This design was run with a modified .lib file in place of the original IHP SG13G2 PDK's. Gate delays, capacitances and power were changed (see the excerpt below), so these are not the results of the original IHP SG13G2. The PDK's .lef, .gds and wire RC files are unchanged.

[config.mk]
export PLATFORM = ihp-sg13g2
export DESIGN_NAME = maze_render_sched
export DESIGN_NICKNAME = d
export VERILOG_FILES = /design/src/rtl/maze_render_sched.sv
export SDC_FILE = /design/constraint.sdc
export NUM_CORES = 1
export LEC_CHECK = 0
export BUFFER_PORTS_ARGS = -buffer_cell sg13g2_buf_2
export CAP_MARGIN = 20
export CORE_MARGIN = 25
export CORE_UTILIZATION = 41
export CTS_CLUSTER_DIAMETER = 80
export DETAILED_ROUTE_END_ITERATION = 6
export LIB_FILES = /design/modified/sg13g2_stdcell_typ_1p20V_25C.lib
export PLACE_DENSITY = 0.61
export SYNTH_ARGS = -nofsm -noshare
export SYNTH_HDL_FRONTEND = slang
export SYNTH_SLANG_ARGS = --single-unit
[constraint.sdc]
create_clock -name clk -period 1.6 [get_ports clk]
set_clock_uncertainty 0.15 [all_clocks]
set_input_delay 0.24 -clock clk [delete_from_list [all_inputs] [get_ports clk]]
set_output_delay 0.24 -clock clk [all_outputs]
set_load 0.01 [all_outputs]
[src/rtl/maze_render_sched.sv]
// Frame scheduler: walks enabled wall slots issuing (wall,u,v) grid points into the
// transform pipeline, counts returned valid points and flags completion once drained.
module maze_render_sched #(
  parameter int NWALL    = 5,
  parameter int GRID     = 64,
  parameter int PIPE_LAT = 4
) (
  input  logic                    clk,
  input  logic                    rst,
  input  logic                    frame_start,
  input  logic [NWALL-1:0]        wall,
  input  logic                    pipe_ready,
  input  logic                    ret_en,
  output logic                    issue_valid,
  output logic [2:0]              issue_wall,
  output logic [$clog2(GRID)-1:0] issue_u,
  output logic [$clog2(GRID)-1:0] issue_v,
  output logic                    busy,
  output logic                    frame_done,
  output logic [15:0]             drawn_count
);
  localparam int UW = $clog2(GRID);
  localparam int IW = $clog2(NWALL + 1);
  localparam int LW = $clog2(PIPE_LAT + 1);
  localparam logic [UW-1:0] UMAX     = UW'(GRID - 1);
  localparam logic [IW-1:0] IDX_END  = IW'(NWALL);
  localparam logic [LW-1:0] LAT_LOAD = LW'(PIPE_LAT);

  typedef enum logic [2:0] {S_IDLE, S_SKIP, S_ISSUE, S_DRAIN, S_DONE} state_t;

  state_t           state_q;
  logic [NWALL-1:0] mask_q;
  logic [IW-1:0]    idx_q;
  logic [UW-1:0]    u_q, v_q;
  logic [LW-1:0]    lat_q, lat_d;
  logic [15:0]      cnt_q, cnt_d;
  logic             fire;
  logic             wall_en;

  assign fire = (state_q == S_ISSUE) && pipe_ready;

  // idx reaches NWALL (one past the last slot), so select by compare rather than index
  always_comb begin
    wall_en = 1'b0;
    for (int i = 0; i < NWALL; i++) begin
      if (idx_q == IW'(i)) wall_en = mask_q[i];
    end
  end

  always_comb begin
    lat_d = lat_q;
    if (fire) lat_d = LAT_LOAD;
    else if (lat_q != '0) lat_d = lat_q - LW'(1);
  end

  always_comb begin
    cnt_d = cnt_q;
    if ((state_q != S_IDLE) && ret_en && (cnt_q != 16'hFFFF)) cnt_d = cnt_q + 16'd1;
  end

  always_ff @(posedge clk) begin
    if (rst) begin
      state_q <= S_IDLE;
      mask_q  <= '0;
      idx_q   <= '0;
      u_q     <= '0;
      v_q     <= '0;
      lat_q   <= '0;
      cnt_q   <= '0;
    end else begin
      lat_q <= lat_d;
      cnt_q <= cnt_d;
      case (state_q)
        S_IDLE: begin
          if (frame_start) begin
            mask_q  <= wall;
            idx_q   <= '0;
            u_q     <= '0;
            v_q     <= '0;
            cnt_q   <= '0;
            state_q <= S_SKIP;
          end
        end
        S_SKIP: begin
          if (idx_q == IDX_END) state_q <= S_DRAIN;
          else if (wall_en)     state_q <= S_ISSUE;
          else                  idx_q   <= idx_q + IW'(1);
        end
        S_ISSUE: begin
          if (pipe_ready) begin
            if (u_q == UMAX) begin
              u_q <= '0;
              if (v_q == UMAX) begin
                v_q     <= '0;
                idx_q   <= idx_q + IW'(1);
                state_q <= S_SKIP;
              end else begin
                v_q <= v_q + UW'(1);
              end
            end else begin
              u_q <= u_q + UW'(1);
            end
          end
        end
        S_DRAIN: begin
          if (lat_q == '0) state_q <= S_DONE;
        end
        S_DONE:  state_q <= S_IDLE;
        default: state_q <= S_IDLE;
      endcase
    end
  end

  assign issue_valid = (state_q == S_ISSUE);
  assign issue_wall  = 3'(idx_q);
  assign issue_u     = u_q;
  assign issue_v     = v_q;
  assign busy        = (state_q != S_IDLE);
  assign frame_done  = (state_q == S_DONE);
  assign drawn_count = cnt_q;

endmodule

[ihp-sg13g2_excerpts/config.mk]
# Some lines of ihp-sg13g2/config.mk
# The design's config.mk overrides what is set with ?=.
export DONT_USE_CELLS += \
sg13g2_lgcp_1 \
sg13g2_sighold \
sg13g2_slgcp_1 \
sg13g2_dfrbp_2
export IO_PLACER_V ?= Metal2
export IO_PLACER_H ?= Metal3
export CORE_MARGIN ?= 17.5
export PLACE_DENSITY ?= 0.65
export MIN_ROUTING_LAYER    ?= Metal2
export MAX_ROUTING_LAYER    ?= Metal5
[ihp-sg13g2_excerpts/tech.lef]
# Some lines of ihp-sg13g2/lef/sg13g2_tech.lef
LAYER Metal1
  TYPE ROUTING ;
  DIRECTION HORIZONTAL ;
  PITCH 0.42 ;
  WIDTH 0.16 ;
END Metal1
LAYER Metal2
  TYPE ROUTING ;
  DIRECTION VERTICAL ;
  PITCH 0.48 ;
  WIDTH 0.20 ;
END Metal2
LAYER Metal3
  TYPE ROUTING ;
  DIRECTION HORIZONTAL ;
  PITCH 0.42 ;
  WIDTH 0.20 ;
END Metal3
LAYER Metal4
  TYPE ROUTING ;
  DIRECTION VERTICAL ;
  PITCH 0.48 ;
  WIDTH 0.20 ;
END Metal4
LAYER Metal5
  TYPE ROUTING ;
  DIRECTION HORIZONTAL ;
  PITCH 0.42 ;
  WIDTH 0.20 ;
END Metal5
# Some lines of ihp-sg13g2/lef/sg13g2_stdcell.lef
SITE CoreSite
  CLASS CORE ;
  SIZE 0.48 BY 3.78 ;
END CoreSite
[ihp-sg13g2_excerpts/setRC.tcl]
# Some lines of ihp-sg13g2/setRC.tcl
# Resistance in kohm and capacitance in pF, per um of wire. Final timing uses extracted values instead.
set_layer_rc -layer Metal2 -resistance 2.53519E-03 -capacitance 1.69121E-04
set_layer_rc -layer Metal3 -resistance 1.54329E-03 -capacitance 1.82832E-04
set_layer_rc -layer Metal4 -resistance 6.31424E-04 -capacitance 1.66454E-04
set_layer_rc -layer Metal5 -resistance 6.84051E-04 -capacitance 8.57431E-05
set_wire_rc -signal -resistance 2.07259E-03 -capacitance 1.73072E-04
set_wire_rc -clock -resistance 2.48603E-03 -capacitance 1.44812E-04
[ihp-sg13g2_excerpts/modified/cells.lib]
/* Modified .lib (not the original IHP SG13G2 values) */
/* An excerpt, not the whole library; the values are the modified ones that the flow read. It holds,
   for a selection of cell families, the type with the most total area after synthesis (run 1). Some
   cells of the worst setup path after layout (run 1) are included. Delay tables are given for some
   arcs of that path, cut to the rows and columns near its slews and loads. The other tables are
   samples, cut to their first index points. Other cells, attributes and tables are omitted. */
/* /design/modified/sg13g2_stdcell_typ_1p20V_25C.lib (modified) */
library (sg13g2_stdcell_typ_1p20V_25C) {
  delay_model : table_lookup;
  capacitive_load_unit (1,pf);
  leakage_power_unit : "1pW";
  time_unit : "1ns";
  voltage_unit : "1V";
  nom_voltage : 1.2;
  power_lut_template (POWER_7x7ds1) {
    variable_1 : input_transition_time;
    variable_2 : total_output_net_capacitance;
  }
  lu_table_template (TIMING_DELAY_7x7ds1) {
    variable_1 : input_net_transition;
    variable_2 : total_output_net_capacitance;
  }
  power_lut_template (passive_POWER_7x1ds1) {
    variable_1 : input_transition_time;
  }
  cell (sg13g2_a21oi_1) {
    area : 9.072;
    cell_leakage_power : 76.6996;
    pin (Y) {
      direction : "output";
      function : "!((A1*A2)+B1)";
      max_capacitance : 0.3;
      timing () {
        related_pin : "A1";
        timing_sense : negative_unate;
        timing_type : combinational;
        cell_rise (TIMING_DELAY_7x7ds1) {
          index_1 ("0.0186, 0.0966");
          index_2 ("0.001, 0.0234");
          values ( \
            "0.0295534, 0.112583", \
            "0.0457681, 0.133032" \
          );
        }
      }
      internal_power () {
        related_pin : "B1";
        rise_power (POWER_7x7ds1) {
          index_1 ("0.0186, 0.0966, 0.174");
          index_2 ("0.001, 0.0234, 0.039");
          values ( \
            "0.00174178, 0.0020893, 0.00205724", \
            "0.00169561, 0.00189601, 0.00193331", \
            "0.00181521, 0.00183655, 0.00188277" \
          );
        }
      }
    }
    pin (A1) {
      direction : "input";
      capacitance : 0.00316462;
    }
    pin (A2) {
      direction : "input";
      capacitance : 0.00320196;
    }
    pin (B1) {
      direction : "input";
      capacitance : 0.0030222;
    }
  }
  cell (sg13g2_and2_1) {
    area : 9.072;
    cell_leakage_power : 103.208;
    pin (X) {
      direction : "output";
      function : "(A*B)";
      max_capacitance : 0.3;
      timing () {
        related_pin : "A";
        timing_sense : positive_unate;
        timing_type : combinational;
        cell_rise (TIMING_DELAY_7x7ds1) {
          index_1 ("0.0186, 0.0966, 0.174");
          index_2 ("0.001, 0.0234");
          values ( \
            "0.0643086, 0.13103", \
            "0.0955326, 0.163198", \
            "0.116023, 0.184489" \
          );
        }
      }
    }
    pin (A) {
      direction : "input";
      capacitance : 0.00292394;
    }
    pin (B) {
      direction : "input";
      capacitance : 0.00291654;
    }
  }
  cell (sg13g2_buf_1) {
    area : 7.2576;
    cell_leakage_power : 110.317;
    pin (X) {
      direction : "output";
      function : "A";
      max_capacitance : 0.3;
      timing () {
        related_pin : "A";
        timing_sense : positive_unate;
        timing_type : combinational;
        cell_rise (TIMING_DELAY_7x7ds1) {
          index_1 ("0.0186, 0.0966, 0.174");
          index_2 ("0.001, 0.0234, 0.039");
          values ( \
            "0.0308146, 0.0714953, 0.0985124", \
            "0.0514441, 0.0925214, 0.119582", \
            "0.0643486, 0.105883, 0.132893" \
          );
        }
      }
    }
    pin (A) {
      direction : "input";
      capacitance : 0.00303294;
    }
  }
  cell (sg13g2_dfrbpq_1) {
    area : 48.9888;
    cell_leakage_power : 393.097;
    pin (Q) {
      direction : "output";
      function : "IQ";
      max_capacitance : 0.3;
      timing () {
        related_pin : "CLK";
        timing_sense : non_unate;
        timing_type : rising_edge;
        cell_rise (TIMING_DELAY_7x7ds1) {
          index_1 ("0.0186, 0.0966, 0.174");
          index_2 ("0.001, 0.0234, 0.039");
          values ( \
            "0.159438, 0.225987, 0.270169", \
            "0.197761, 0.264896, 0.309197", \
            "0.223943, 0.290955, 0.335244" \
          );
        }
      }
    }
    pin (CLK) {
      direction : "input";
      capacitance : 0.00326822;
      internal_power () {
        rise_power (passive_POWER_7x1ds1) {
          index_1 ("0.0186, 0.0966, 0.174");
          values ( \
            "0.00950025, 0.00916803, 0.00919073" \
          );
        }
      }
    }
    pin (D) {
      direction : "input";
      capacitance : 0.00167515;
    }
    pin (RESET_B) {
      direction : "input";
      capacitance : 0.00600226;
    }
    ff (IQ,IQN) {
      clear : "RESET_B'";
      clocked_on : "CLK";
      next_state : "D";
    }
  }
  cell (sg13g2_inv_1) {
    area : 5.4432;
    cell_leakage_power : 44.7323;
    pin (Y) {
      direction : "output";
      function : "!(A)";
      max_capacitance : 0.3;
      timing () {
        related_pin : "A";
        timing_sense : negative_unate;
        timing_type : combinational;
        cell_rise (TIMING_DELAY_7x7ds1) {
          index_1 ("0.0186, 0.0966, 0.174");
          index_2 ("0.001, 0.0234, 0.039");
          values ( \
            "0.0141896, 0.0585789, 0.0884145", \
            "0.027485, 0.0878915, 0.118916", \
            "0.0341269, 0.111111, 0.145754" \
          );
        }
      }
    }
    pin (A) {
      direction : "input";
      capacitance : 0.00266673;
    }
  }
  cell (sg13g2_mux2_1) {
    area : 18.144;
    cell_leakage_power : 174.901;
    pin (X) {
      direction : "output";
      function : "(!S*A0)+(S*A1)";
      max_capacitance : 0.3;
      timing () {
        related_pin : "A0";
        timing_sense : positive_unate;
        timing_type : combinational;
        cell_rise (TIMING_DELAY_7x7ds1) {
          index_1 ("0.0186, 0.0966");
          index_2 ("0.001, 0.0234, 0.039");
          values ( \
            "0.049768, 0.0942547, 0.122218", \
            "0.0721395, 0.116836, 0.14486" \
          );
        }
      }
    }
    pin (A0) {
      direction : "input";
      capacitance : 0.00264152;
    }
    pin (A1) {
      direction : "input";
      capacitance : 0.00274038;
    }
    pin (S) {
      direction : "input";
      capacitance : 0.00479779;
    }
  }
  cell (sg13g2_nand2_1) {
    area : 7.2576;
    cell_leakage_power : 91.8075;
    pin (Y) {
      direction : "output";
      function : "!(A*B)";
      max_capacitance : 0.3;
    }
    pin (A) {
      direction : "input";
      capacitance : 0.00398258;
    }
    pin (B) {
      direction : "input";
      capacitance : 0.00410981;
    }
  }
  cell (sg13g2_nand3_1) {
    area : 9.072;
    pin (Y) {
      direction : "output";
      function : "!(A*B*C)";
      max_capacitance : 0.3;
      timing () {
        related_pin : "B";
        timing_sense : negative_unate;
        timing_type : combinational;
        cell_fall (TIMING_DELAY_7x7ds1) {
          index_1 ("0.0186, 0.0966, 0.174, 0.3294");
          index_2 ("0.001, 0.0234");
          values ( \
            "0.0522485, 0.18487", \
            "0.0777149, 0.218604", \
            "0.0945082, 0.249519", \
            "0.117151, 0.302356" \
          );
        }
      }
    }
    pin (A) {
      direction : "input";
      capacitance : 0.00397408;
    }
    pin (B) {
      direction : "input";
      capacitance : 0.0041531;
    }
    pin (C) {
      direction : "input";
      capacitance : 0.00411125;
    }
  }
  cell (sg13g2_nor2_1) {
    area : 7.2576;
    cell_leakage_power : 82.0943;
    pin (Y) {
      direction : "output";
      function : "!(A+B)";
      max_capacitance : 0.3;
      internal_power () {
        related_pin : "B";
        rise_power (POWER_7x7ds1) {
          index_1 ("0.0186, 0.0966, 0.174");
          index_2 ("0.001, 0.0234, 0.039");
          values ( \
            "0.00150292, 0.00178403, 0.00178571", \
            "0.00144679, 0.0016136, 0.0016375", \
            "0.00155047, 0.00159872, 0.00161153" \
          );
        }
      }
    }
    pin (A) {
      direction : "input";
      capacitance : 0.0040441;
    }
    pin (B) {
      direction : "input";
      capacitance : 0.00388235;
    }
  }
  cell (sg13g2_nor4_1) {
    area : 10.8864;
    pin (Y) {
      direction : "output";
      function : "!(A+B+C+D)";
      max_capacitance : 0.3;
      timing () {
        related_pin : "A";
        timing_sense : negative_unate;
        timing_type : combinational;
        cell_rise (TIMING_DELAY_7x7ds1) {
          index_1 ("0.174, 0.3294, 0.6408");
          index_2 ("0.001, 0.0234");
          values ( \
            "0.170653, 0.462221", \
            "0.195502, 0.499131", \
            "0.225571, 0.560782" \
          );
        }
      }
    }
    pin (A) {
      direction : "input";
      capacitance : 0.00397238;
    }
    pin (B) {
      direction : "input";
      capacitance : 0.00399399;
    }
    pin (C) {
      direction : "input";
      capacitance : 0.0039532;
    }
    pin (D) {
      direction : "input";
      capacitance : 0.00376734;
    }
  }
  cell (sg13g2_o21ai_1) {
    area : 9.072;
    cell_leakage_power : 160.833;
    pin (Y) {
      direction : "output";
      function : "!((A1+A2)*B1)";
      max_capacitance : 0.3;
      timing () {
        related_pin : "A2";
        timing_sense : negative_unate;
        timing_type : combinational;
        cell_fall (TIMING_DELAY_7x7ds1) {
          index_1 ("0.174, 0.3294, 0.6408");
          index_2 ("0.0234, 0.039");
          values ( \
            "0.132427, 0.178053", \
            "0.16362, 0.214739", \
            "0.210669, 0.273423" \
          );
        }
      }
    }
    pin (A1) {
      direction : "input";
      capacitance : 0.0043493;
    }
    pin (A2) {
      direction : "input";
      capacitance : 0.00430937;
    }
    pin (B1) {
      direction : "input";
      capacitance : 0.00414042;
    }
  }
  cell (sg13g2_or2_1) {
    area : 9.072;
    pin (X) {
      direction : "output";
      function : "(A+B)";
      max_capacitance : 0.3;
      timing () {
        related_pin : "B";
        timing_sense : positive_unate;
        timing_type : combinational;
        cell_fall (TIMING_DELAY_7x7ds1) {
          index_1 ("0.0966, 0.174, 0.3294");
          index_2 ("0.001, 0.0234");
          values ( \
            "0.0790446, 0.123026", \
            "0.0942322, 0.139229", \
            "0.116387, 0.163406" \
          );
        }
      }
    }
    pin (A) {
      direction : "input";
      capacitance : 0.00232062;
    }
    pin (B) {
      direction : "input";
      capacitance : 0.00215929;
    }
  }
  cell (sg13g2_or4_1) {
    area : 14.5152;
    cell_leakage_power : 107.975;
    pin (X) {
      direction : "output";
      function : "(A+B+C+D)";
      max_capacitance : 0.3;
    }
    pin (A) {
      direction : "input";
      capacitance : 0.00243258;
    }
    pin (B) {
      direction : "input";
      capacitance : 0.00234732;
    }
    pin (C) {
      direction : "input";
      capacitance : 0.00231653;
    }
    pin (D) {
      direction : "input";
      capacitance : 0.00223935;
    }
  }
  cell (sg13g2_tiehi) {
    area : 7.2576;
    cell_leakage_power : 36.001;
    pin (L_HI) {
      direction : "output";
      function : "1";
    }
  }
  cell (sg13g2_xnor2_1) {
    area : 14.5152;
    cell_leakage_power : 142.18;
    pin (Y) {
      direction : "output";
      function : "!(A^B)";
      max_capacitance : 0.3;
      timing () {
        related_pin : "A";
        timing_sense : non_unate;
        timing_type : combinational;
        cell_rise (TIMING_DELAY_7x7ds1) {
          index_1 ("0.0186, 0.0966, 0.174");
          index_2 ("0.001, 0.0234, 0.039");
          values ( \
            "0.0511323, 0.17523, 0.259766", \
            "0.0770215, 0.205468, 0.290346", \
            "0.0931044, 0.231585, 0.317196" \
          );
        }
      }
    }
    pin (A) {
      direction : "input";
      capacitance : 0.00764563;
    }
    pin (B) {
      direction : "input";
      capacitance : 0.0069201;
    }
  }
}
# results with the modified .lib
==> Use of the excerpt's cells after synthesis (run 1) <==
{ "synth_cells_by_type": {"columns": ["lib_cell", "n", "area_um2"], "rows": [
  ["dfrbpq_1", 42, 2057.5],
  ["nor2_1", 29, 210.5],
  ["a21oi_1", 21, 190.5],
  ["nand2_1", 24, 174.2],
  ["mux2_1", 9, 163.3],
  ["o21ai_1", 14, 127.0],
  ["xnor2_1", 8, 116.1],
  ["nand3_1", 11, 99.8],
  ["inv_1", 16, 87.1],
  ["or4_1", 6, 87.1],
  ["and2_1", 7, 63.5],
  ["nor4_1", 4, 43.5],
  ["buf_1", 5, 36.3],
  ["or2_1", 2, 18.1],
  ["tiehi", 1, 7.3],
  ["other types (15)", 60, 665.8],
  ["total", 259, 4147.7]
]} }

==> Slew, load and delay along the final worst setup path (run 1) <==
Extracted parasitics: loads include the wires, and delays are computed at the effective capacitance, not at the whole load.
{ "layout_launch": {"path_type": "flip-flop to flip-flop", "launch_clock_arrival_ns": 0.1431} }
{ "layout_arcs": {"columns": ["lib_cell", "arc", "edge_in_out", "input_wire_delay_ns", "input_transition_ns", "fanout", "load_pF", "cell_delay_ns", "out_arrival_ns"], "rows": [
  ["dfrbpq_1", "CLK->Q", "rise->rise", 0.0000, 0.0298, 4, 0.0317, 0.2549, 0.3980],
  ["nand3_1", "B->Y", "rise->fall", 0.0003, 0.1368, 3, 0.0204, 0.2144, 0.6128],
  ["nor4_1", "A->Y", "fall->rise", 0.0004, 0.1959, 2, 0.0099, 0.2901, 0.9033],
  ["o21ai_1", "A2->Y", "rise->fall", 0.0000, 0.2487, 6, 0.0258, 0.1546, 1.0580],
  ["or2_1", "B->X", "fall->fall", 0.0002, 0.1191, 2, 0.0087, 0.0987, 1.1568],
  ["nor3_1", "B->Y", "fall->rise", 0.0001, 0.0301, 1, 0.0040, 0.1102, 1.2671]
]} }
{ "layout_capture": {"arrival_time_ns": 1.2671, "required_ns": 1.4492, "setup_slack_ns": 0.1820} }

# results with the modified .lib
==> results by group, run 1 <==
STA
  – RSZ-0062 raised after global routing: no
  – Relative slew slack: 0.837
  – Actual slew at the worst max-slew pin: 0.410 ns
  – Pins over their slew limit: 0
  – Hold Violations, Final: 0
  – Final setup vio count: 0
  – Min cycle time layout: 1.42 ns
  – Setup TNS: 0 ns
  – Max-fanout violation count: 0
  – Period utilization: 0.886
  – Max Freq: 0.705 GHz

GRT
  – Gr usage total: 0.0508
  – Antenna violations before repair: 0
  – Largest net degree at the start of global routing: 9
  – Vias in the first global route: 2017
  – Overflow after GRT: 0
  – First-pass GRT wire length: 12700 µm

Logic synthesis
  – Cell variety after synth: 30
  – Warnings, synthesis: 1
  – Post-synthesis sequential area ratio: 0.496
  – Synth Cell Area: 4150 µm²
  – Cells after Synth: 259
  – FF+latch count, synth: 42
  – Post-synthesis area per instance: 16.0 µm²

Detailed routing
  – Pre-Repair DR Iteration Count: 4
  – DR WL/cell: 21.7 µm
  – Vias per cell: 5.38
  – Wirelength, routed: 8010 µm
  – DRC Markers: 0
  – Initial DRC Count: 87
  – Vias: 1984
  – ANT nets after route: 0

Worst setup path
  – Critical path's slowest cell: nor4_1
  – Crit-path cells: nand3_1 > nor4_1 > o21ai_1 > or2_1 > nor3_1
  – Crit-path max cell delay: 0.29 ns
  – Critical path required time: 1.45 ns
  – Worst-path fanout max: 6
  – Setup CP Type: flop to flop
  – Startpoint Class: flop
  – Endpoint type of the worst setup path: flop
  – Worst Path Arrival: 1.27 ns

Cells and area
  – Area of the multi-input gates: 1950 µm²
  – Ant diodes: 0
  – Nets: 375
  – Core Util, Final: 0.519
  – Fillers: 592
  – Share of cells above drive strength 1: 0.176
  – Layout area overhead: 22.8%
  – Reg area: 2060 µm²
  – Most common cell after layout, fill and taps aside: buf_2
  – Commonest cells after routing, fill and taps aside: buf_2, dfrbpq_1, tiehi

Placed design
  – RD Place Congestion: 0.481
  – Post-DP HPWL: 6350 µm
  – Number of port buffers: 43

Floorplanning
  – Die Footprint: 22700 µm²
  – Row cnt: 26
  – N_taps: 0
  – Starting density of the core: 0.423
  – Placeable Area: 9810 µm²
  – Die outline width: 151 µm
  – Die outline height: 151 µm
  – I/O pins: 44

CTS
  – Sink Count: 42
  – Hold-fix buffers, CTS: 0
  – Clk buf depth: 2
  – CTS root buffer: buf_4
  – TritonCTS clock tree: built
  – CTS clk-pin slew, worst paths: 0.03 ns
  – Clk Latency, worst-skew pair: 0.14 ns
  – Setup Fix Bufs, Post-CTS: 0
  – Post-CTS sizing: 0
  – Clock buffer count from CTS: 9
  – H-Tree Depth: 3

Worst hold path
  – Worst Hold Class: primary input to flop

Run
  – Max Cap Violations: 0

Power and ir drop
  – Leak Pwr: 207 nW
  – Peak VDD IR: 3.09 mV
  – PD cells: 371 nW/µm²

Outcome
  – Status: finished clean
-- per-stage QoR --
stage	power [mW]	setup WS, ns	instances	instance area, µm²	hold slack [ns]
3_5_place_dp	1.39	0.189	354	4910	0.125
3_3_place_gp	1.39	0.213	354	4910	0.122
5_1_grt	1.97	0.0667	369	5090	0.0666
4_1_cts	1.91	0.171	369	5090	0.0662
2_1_floorplan	1.35	0.185	300	4450	0.112
6_report	1.89	0.182	369	5090	0.0707
-- kinds of logic after synthesis --
family / Yosys count / synth area share
simple gates: 136 / 0.305
mux: 9 / 0.0394
compound gates: 38 / 0.0857
buf+inv: 22 / 0.0332
other cells: 1 / 0.00175
xor+xnor: 11 / 0.0385
flops: 42 / 0.496
-- registers in the layout (all words and copies together) (netlist names) --
register	flops
issue_v	6
issue_u	6
mask_q	5
lat_q	3
state_q	3
drawn_count	16
issue_wall	3
-- path summary, 6_finish.rpt --
| kind | slack (ns) | cells after the start | endpoint | start |
|---|---|---|---|---|
| worst min register to register | 0.13 | 2 | mask_q[1] | mask_q[1] |
| worst max-delay path | 0.18 | 5 | state_q[2] | issue_u[1] |
| worst max register to register | 0.18 | 5 | state_q[2] | issue_u[1] |
| worst min-delay path | 0.07 | 3 | mask_q[0] | wall[0] |
-- power breakdown --
part	switching, mW	total (mW)	internal [mW]
logic	0.0917	0.128	0.0359
registers	0.0112	1.25	1.24
clock network	0.283	0.513	0.230
total	0.386	1.89	1.51
-- cell usage after synthesis --
master	n	area share
dfrbpq_1	42	0.50
nor2_1	29	0.051
nand2_1	24	0.042
a21oi_1	21	0.046
nor3_1	20	0.044
inv_1	16	0.021
o21ai_1	14	0.031
nand3_1	11	0.024
mux2_1	9	0.039
nand2b_1	9	0.020
xnor2_1	8	0.028
and2_1	7	0.015
nand4_1	7	0.018
or4_1	6	0.021
buf_1	5	0.0087
and3_1	4	0.012
nor2b_1	4	0.0087
nor4_1	4	0.010
and4_1	3	0.010
xor2_1	3	0.010
nor3_2	2	0.0079
nor4_2	2	0.010
or2_1	2	0.0044
a21o_1	1	0.0031
a21oi_2	1	0.0035
a22oi_1	1	0.0026
buf_4	1	0.0035
nor2_2	1	0.0026
or3_1	1	0.0031
tiehi	1	0.0017
-- area by class of cell --
class | instances | area share
sequential | 42 | 0.404
multi-input combinational | 194 | 0.382
timing repair buffer | 60 | 0.101
tie | 42 | 0.0598
clock buffer | 15 | 0.0363
inverter | 16 | 0.0171
-- critical path: cells and delay by family (launching register included) --
kind | cells | cell delay (ns)
simple gates | 4 | 0.71
flops | 1 | 0.25
compound gates | 1 | 0.15
-- metal layers --
metal / up-vias / share of wire / routed length [µm] / track usage
Metal1: 1115 / - / - / -
Metal2: 852 / 0.53 / 4250 / 0.126
Metal3: 15 / 0.46 / 3670 / 0.0821
Metal4: 2 / 0.0042 / 34 / 0
Metal5: - / 0.0062 / 50 / 0
(Power assumes the default switching activity.)
==> inputs of run 2 (changes only) <==
--- a/config.mk
+++ b/config.mk
@@ -5,14 +5,15 @@
 export SDC_FILE = /design/constraint.sdc
 export NUM_CORES = 1
 export LEC_CHECK = 0
-export BUFFER_PORTS_ARGS = -buffer_cell sg13g2_buf_2
 export CAP_MARGIN = 20
 export CORE_MARGIN = 25
 export CORE_UTILIZATION = 41
 export CTS_CLUSTER_DIAMETER = 80
 export DETAILED_ROUTE_END_ITERATION = 6
+export DONT_BUFFER_PORTS = 1
 export LIB_FILES = /design/modified/sg13g2_stdcell_typ_1p20V_25C.lib
-export PLACE_DENSITY = 0.61
+export PLACE_DENSITY = 0.56
+export REMOVE_ABC_BUFFERS = 1
 export SYNTH_ARGS = -nofsm -noshare
 export SYNTH_HDL_FRONTEND = slang
 export SYNTH_SLANG_ARGS = --single-unit
# results with the modified .lib
==> run 2 against run 1 <==
Compared with the run above:
- the flow now finishes with violations (hold timing)
- die area stayed put
- power is 1.0% lower
- count of clock-buffer cells in the layout stayed put
- combinational power is 11% lower
- non-clock buffer count is 32 lower
- sequential power hardly changed
- final cell count is 8.7% lower
- critical path type unchanged
- largest power group unchanged
==> results by group, run 2 (same netlist as run 1, synthesis figures left out) <==
Floorplanning
  – Die outline height: 151 µm (unchanged)
  – Starting density of the core: 0.423 (unchanged)
  – Die outline width: 151 µm (unchanged)
  – Placeable Area: 9810 µm² (unchanged)
  – N_taps: 0 (unchanged)
  – I/O pins: 44 (unchanged)
  – Row cnt: 26 (unchanged)
  – Die Footprint: 22700 µm² (unchanged)

Detailed routing
  – Vias: 1899 (was 1984)
  – DR WL/cell: 23.6 µm (was 21.7 µm)
  – Wirelength, routed: 7950 µm (was 8010 µm)
  – ANT nets after route: 0 (unchanged)
  – Wire length on Metal4: 65 µm (was 34 µm)
  – WL Metal3: 3670 µm (about the same)
  – Vias per cell: 5.64 (was 5.38)
  – WL Metal2: 4220 µm (was 4250 µm)
  – DRC Markers: 0 (unchanged)
  – Initial DRC Count: 119 (was 87)
  – Pre-Repair DR Iteration Count: 5 (was 4)
  – Highest metal used: Metal4 (was Metal5)

Power and ir drop
  – Leak Pwr: 213 nW (was 207 nW)
  – PD cells: 389 nW/µm² (was 371 nW/µm²)
  – Reg power frac: 0.667 (was 0.661)
  – Clk pwr share: 0.272 (was 0.271)
  – Switch Pwr: 372 µW (was 386 µW)
  – Comb power frac: 0.061 (was 0.067)
  – Cell-internal power: 1.50 mW (was 1.51 mW)
  – Final Power: 1.87 mW (was 1.89 mW)
  – Fraction of power spent switching nets: 0.199 (was 0.204)
  – Peak VDD IR: 2.61 mV (was 3.09 mV)

Worst setup path
  – RR Endpoint: issue_v[3] (was state_q[2])
  – Critical path's slowest cell: dfrbpq_1 (was nor4_1)
  – Startpoint Class: flop (unchanged)
  – CP Launch Point: state_q[0] (was issue_u[1])
  – Worst-path fanout max: 8 (was 6)
  – Endpoint type of the worst setup path: flop (unchanged)
  – Most Frequent Cell on Critical Path: nand2b_1
  – Reg2Reg Setup Slack: 0.19 ns (was 0.18 ns)
  – Worst Path Arrival: 1.29 ns (was 1.27 ns)
  – Crit-path cells: nand2b_1 > nand2b_1 > nor2_2 > nor4_1 > mux2_1 (was nand3_1 > nor4_1 > o21ai_1 > or2_1 > nor3_1)
  – Crit-path max cell delay: 0.25 ns (was 0.29 ns)
  – RR Startpoint: state_q[0] (was issue_u[1])
  – Critical path required time: 1.48 ns (was 1.45 ns)
  – Worst r2r path cells: 5 (unchanged)
  – Setup CP Type: flop to flop (unchanged)

Cells and area
  – Ant diodes: 0 (unchanged)
  – Nets: 343 (was 375)
  – Layout area overhead: 16.0% (was 22.8%)
  – Commonest cells after routing, fill and taps aside: dfrbpq_1, tiehi, nor2_1 (was buf_2, dfrbpq_1, tiehi)
  – Share of cells above drive strength 1: 0.0653 (was 0.176)
  – Largest register FFs: 16 (unchanged)

GRT
  – Vias in the first global route: 1907 (was 2017)
  – Overflow after GRT: 0 (unchanged)
  – Antenna violations before repair: 0 (unchanged)
  – Largest net degree at the start of global routing: 25 (was 9)
  – Gr usage total: 0.0495 (was 0.0508)
  – First-pass GRT wire length: 12300 µm (was 12700 µm)

CTS
  – CTS clk-pin slew, worst paths: 0.03 ns (about the same)
  – Clock buffer count from CTS: 9 (unchanged)
  – Clk buf depth: 2 (unchanged)
  – Sink Count: 42 (unchanged)
  – CTS root buffer: buf_4 (unchanged)
  – TritonCTS clock tree: built (unchanged)
  – H-Tree Depth: 3 (unchanged)
  – Clk Latency, worst-skew pair: 0.14 ns (about the same)
  – Setup Fix Bufs, Post-CTS: 0 (unchanged)

Worst hold path
  – Hold Startpoint: rst (was wall[0])
  – Hold Path End: mask_q[2] (was mask_q[0])
  – Cells on Worst Hold Path: 1 (was 3)
  – Worst Hold Class: primary input to flop (unchanged)

Outcome
  – Failing checks: hold timing
  – Status: finished, violations left (was finished clean)

STA
  – Period utilization: 0.883 (was 0.886)
  – Pins over their slew limit: 0 (unchanged)
  – Hold Worst Slack: -0.00519 ns (was 0.0707 ns)
  – Setup TNS: 0 ns (unchanged)
  – Max-fanout violation count: 0 (unchanged)
  – Min cycle time layout: 1.41 ns (was 1.42 ns)
  – Final setup vio count: 0 (unchanged)
  – Hold Violations, Final: 4 (was 0)
  – Max Freq: 0.707 GHz (was 0.705 GHz)
  – Actual slew at the worst max-slew pin: 0.340 ns (was 0.410 ns)
  – RSZ-0062 raised after global routing: no (unchanged)
  – Relative slew slack: 0.864 (was 0.837)

Placed design
  – Post-DP HPWL: 6090 µm (was 6350 µm)
  – Number of port buffers: 0 (was 43)
  – RD Place Congestion: 0.473 (was 0.481)

Run
  – Max Cap Violations: 0 (unchanged)
run 2: area by class of cell:
type	count	area, µm²
flip-flops and latches	42	2060
inverters	16	87.1
tie cells	42	305
repair buffers	28	232
fillers	602	5000
clock buffers	15	185
multi-input cells	194	1950
run 2: power groups by stage:
stage / logic [mW] / clock network [mW] / registers, mW
2_1_floorplan: 0.0770 / 0 / 1.26
3_3_place_gp: 0.108 / 0 / 1.26
3_5_place_dp: 0.109 / 0 / 1.26
4_1_cts: 0.113 / 0.527 / 1.25
5_1_grt: 0.130 / 0.574 / 1.25
6_report: 0.114 / 0.509 / 1.25
run 2: through the flow:
stage | instance area [µm²] | worst slack (ns) | cells | utilization
after floorplan | 4390 | 0.171 | 294 | -
after global placement | 4580 | 0.203 | 319 | 0.467
after detailed placement | 4580 | 0.194 | 319 | 0.467
after CTS | 4800 | 0.175 | 336 | 0.489
after global routing | 4810 | 0.0624 | 337 | 0.490
final | 4810 | 0.186 | 337 | 0.490
run 2: timing repair:
| item | in CTS | in global routing |
|---|---|---|
| endpoints found under the hold margin | 2 | 1 |
| resized for setup | 0 | 0 |
| hold buffers | 2 | 1 |
run 2: how the worst max path moves through the flow:
stage                                 end  cells past startpoint  slack (ns)
after floorplan           drawn_count[13]                      5        0.17
after global placement         state_q[2]                      5        0.20
after detailed placement       state_q[2]                      5        0.19
after CTS                 drawn_count[14]                      5        0.17
after global routing           state_q[2]                      5        0.06
final                          issue_v[3]                      5        0.19
run 2: metal layers:
| layer | track usage | vias to the layer above |
|---|---|---|
| Metal1 | - | 1044 |
| Metal2 | 0.123 | 838 |
| Metal3 | 0.0802 | 17 |
| Metal4 | 0 | 0 |
| Metal5 | 0 | - |
run 2: critical path: cells and delay by family, from the launching register on:
kind	cells	cell delay (ns)
multiplexers	1	0.09
AND/OR/NAND/NOR	4	0.80
flip-flops	1	0.25
==> inputs of run 3 (changes only) <==
--- a/config.mk
+++ b/config.mk
@@ -7,12 +7,12 @@
 export LEC_CHECK = 0
 export CAP_MARGIN = 20
 export CORE_MARGIN = 25
-export CORE_UTILIZATION = 41
-export CTS_CLUSTER_DIAMETER = 80
+export CORE_UTILIZATION = 40
+export CTS_CLUSTER_DIAMETER = 50
 export DETAILED_ROUTE_END_ITERATION = 6
 export DONT_BUFFER_PORTS = 1
 export LIB_FILES = /design/modified/sg13g2_stdcell_typ_1p20V_25C.lib
-export PLACE_DENSITY = 0.56
+export PLACE_DENSITY = 0.55
 export REMOVE_ABC_BUFFERS = 1
 export SYNTH_ARGS = -nofsm -noshare
 export SYNTH_HDL_FRONTEND = slang
# results with the modified .lib
==> run 3 against run 2 <==
Compared with the run above:
- the run now ends clean
- wire length is 1.6% higher
- power grew 0.38%
- clock power increased by 1%
- fmax is 0.33% lower
- highest routed layer unchanged
==> results by group, run 3 (same netlist as run 1, synthesis figures left out) <==
Outcome
  – Status: finished clean (was finished, violations left)

CTS
  – CTS clk-pin slew, worst paths: 0.03 ns (about the same)
  – Clock buffer count from CTS: 9 (unchanged)
  – Clk buf depth: 2 (unchanged)
  – Clk Latency, worst-skew pair: 0.14 ns (about the same)
  – CTS root buffer: buf_4 (unchanged)
  – Sink Count: 42 (unchanged)
  – Setup Fix Bufs, Post-CTS: 0 (unchanged)
  – H-Tree Depth: 3 (unchanged)
  – TritonCTS clock tree: built (unchanged)

Detailed routing
  – Vias: 1895 (was 1899)
  – Wirelength, routed: 8080 µm (was 7950 µm)
  – Pre-Repair DR Iteration Count: 4 (was 5)
  – DRC Markers: 0 (unchanged)
  – Vias per cell: 5.61 (was 5.64)
  – DR WL/cell: 23.9 µm (was 23.6 µm)
  – Initial DRC Count: 85 (was 119)
  – ANT nets after route: 0 (unchanged)

Power and ir drop
  – Peak VDD IR: 2.62 mV (was 2.61 mV)
  – Switch Pwr: 380 µW (was 372 µW)
  – Cell-internal power: 1.50 mW (about the same)
  – Comb power frac: 0.061 (about the same)
  – Fraction of power spent switching nets: 0.202 (was 0.199)
  – Final Power: 1.88 mW (was 1.87 mW)
  – PD cells: 390 nW/µm² (was 389 nW/µm²)
  – Clk pwr share: 0.274 (was 0.272)
  – Leak Pwr: 218 nW (was 213 nW)
  – Reg power frac: 0.666 (was 0.667)

Placed design
  – RD Place Congestion: 0.497 (was 0.473)
  – Placed insts: 320 (was 319)
  – Setup WS pre-CTS: 0.183 ns (was 0.194 ns)
  – Number of port buffers: 0 (unchanged)
  – Post-DP HPWL: 6160 µm (was 6090 µm)

STA
  – Hold Worst Slack: 0.00405 ns (was -0.00519 ns)
  – Min cycle time layout: 1.42 ns (was 1.41 ns)
  – Worst setup margin: 0.182 ns (was 0.186 ns)
  – Actual slew at the worst max-slew pin: 0.343 ns (was 0.340 ns)
  – Period utilization: 0.886 (was 0.883)
  – Max Freq: 0.705 GHz (was 0.707 GHz)
  – Max-fanout violation count: 0 (unchanged)
  – Setup TNS: 0 ns (unchanged)
  – Final setup vio count: 0 (unchanged)
  – Hold Violations, Final: 0 (was 4)
  – Pins over their slew limit: 0 (unchanged)
  – RSZ-0062 raised after global routing: no (unchanged)
  – Relative slew slack: 0.863 (was 0.864)

Floorplanning
  – Starting density of the core: 0.417 (was 0.423)
  – N_taps: 0 (unchanged)
  – Die Footprint: 23100 µm² (was 22700 µm²)
  – Die outline width: 152 µm (was 151 µm)
  – Placeable Area: 9950 µm² (was 9810 µm²)
  – Row cnt: 26 (unchanged)
  – I/O pins: 44 (unchanged)
  – Die outline height: 152 µm (was 151 µm)

Worst hold path
  – Worst Hold Class: primary input to flop (unchanged)

Cells and area
  – Final Instance Count excl. Fillers: 338 (was 337)
  – Commonest cells after routing, fill and taps aside: dfrbpq_1, tiehi, nor2_1 (unchanged)
  – Share of cells above drive strength 1: 0.0621 (was 0.0653)
  – Ant diodes: 0 (unchanged)
  – Nets: 344 (was 343)
  – Layout area overhead: 16.1% (was 16.0%)
  – Largest register FFs: 16 (unchanged)

Worst setup path
  – Most Frequent Cell on Critical Path: nand3_1 (was nand2b_1)
  – Setup CP Type: flop to flop (unchanged)
  – Endpoint type of the worst setup path: flop (unchanged)
  – Critical path required time: 1.48 ns (about the same)
  – Critical path's slowest cell: nor4_2 (was dfrbpq_1)
  – Worst Path Arrival: 1.30 ns (was 1.29 ns)
  – Startpoint Class: flop (unchanged)
  – Crit-path max cell delay: 0.25 ns (about the same)
  – Worst-path fanout max: 4 (was 8)
  – Crit-path cells: and4_1 > nand3_1 > nor4_2 > nand3_1 > mux2_1 (was nand2b_1 > nand2b_1 > nor2_2 > nor4_1 > mux2_1)

Run
  – Max Cap Violations: 0 (unchanged)

GRT
  – Antenna violations before repair: 0 (unchanged)
  – First-pass GRT wire length: 12800 µm (was 12300 µm)
  – Largest net degree at the start of global routing: 22 (was 25)
  – Overflow after GRT: 0 (unchanged)
  – Vias in the first global route: 1934 (was 1907)
  – Gr usage total: 0.0487 (was 0.0495)
-- run 3: metal layers --
metal,GRT usage,up-vias,routed length (µm)
Metal1,-,1042,-
Metal3,0.0799,12,3820
Metal4,0,0,52
Metal2,0.119,841,4200
Metal5,0,-,0
-- run 3: layout make-up --
type	instances	area, µm²
Fill cell	615	5140
Sequential cell	42	2060
Timing Repair Buffer	29	238
Inverter	16	87.1
Clock buffer	15	185
Tie cell	42	305
Multi-Input combinational cell	194	1950
-- run 3: timing repair --
action	CTS	global route
endpoints found under the hold margin	5	3
hold buffers	1	2
gates resized for setup	0	0
-- run 3: power groups by stage --
stage / logic [mW] / registers [mW] / clock network, mW
after CTS: 0.111 / 1.25 / 0.536
after detailed placement: 0.107 / 1.26 / 0
final: 0.114 / 1.25 / 0.515
after floorplan: 0.0770 / 1.26 / 0
after global placement: 0.106 / 1.26 / 0
after global routing: 0.131 / 1.25 / 0.580
-- run 3: final timing paths --
check / cells after the start / slack [ns] / from / endpoint
max: 5 / 0.18 / drawn_count[1] / drawn_count[14]
max reg2reg: 5 / 0.18 / drawn_count[1] / drawn_count[14]
min reg2reg: 2 / 0.14 / mask_q[4] / mask_q[4]
min: 1 / 0.004 / rst / issue_u[5]
-- run 3: per-stage QoR --
| stage | util | area (µm²) |
|---|---|---|
| 4_1_cts | 0.481 | 4780 |
| 2_1_floorplan | - | 4390 |
| 3_5_place_dp | 0.460 | 4580 |
| 5_1_grt | 0.484 | 4820 |
| 3_3_place_gp | 0.460 | 4580 |
| 6_report | 0.484 | 4820 |
-- run 3: worst max-delay path: cells and delay by family, from the launching register on --
kind | cells | cell delay (ns)
flip-flops | 1 | 0.24
multiplexers | 1 | 0.10
AND/OR/NAND/NOR | 4 | 0.82
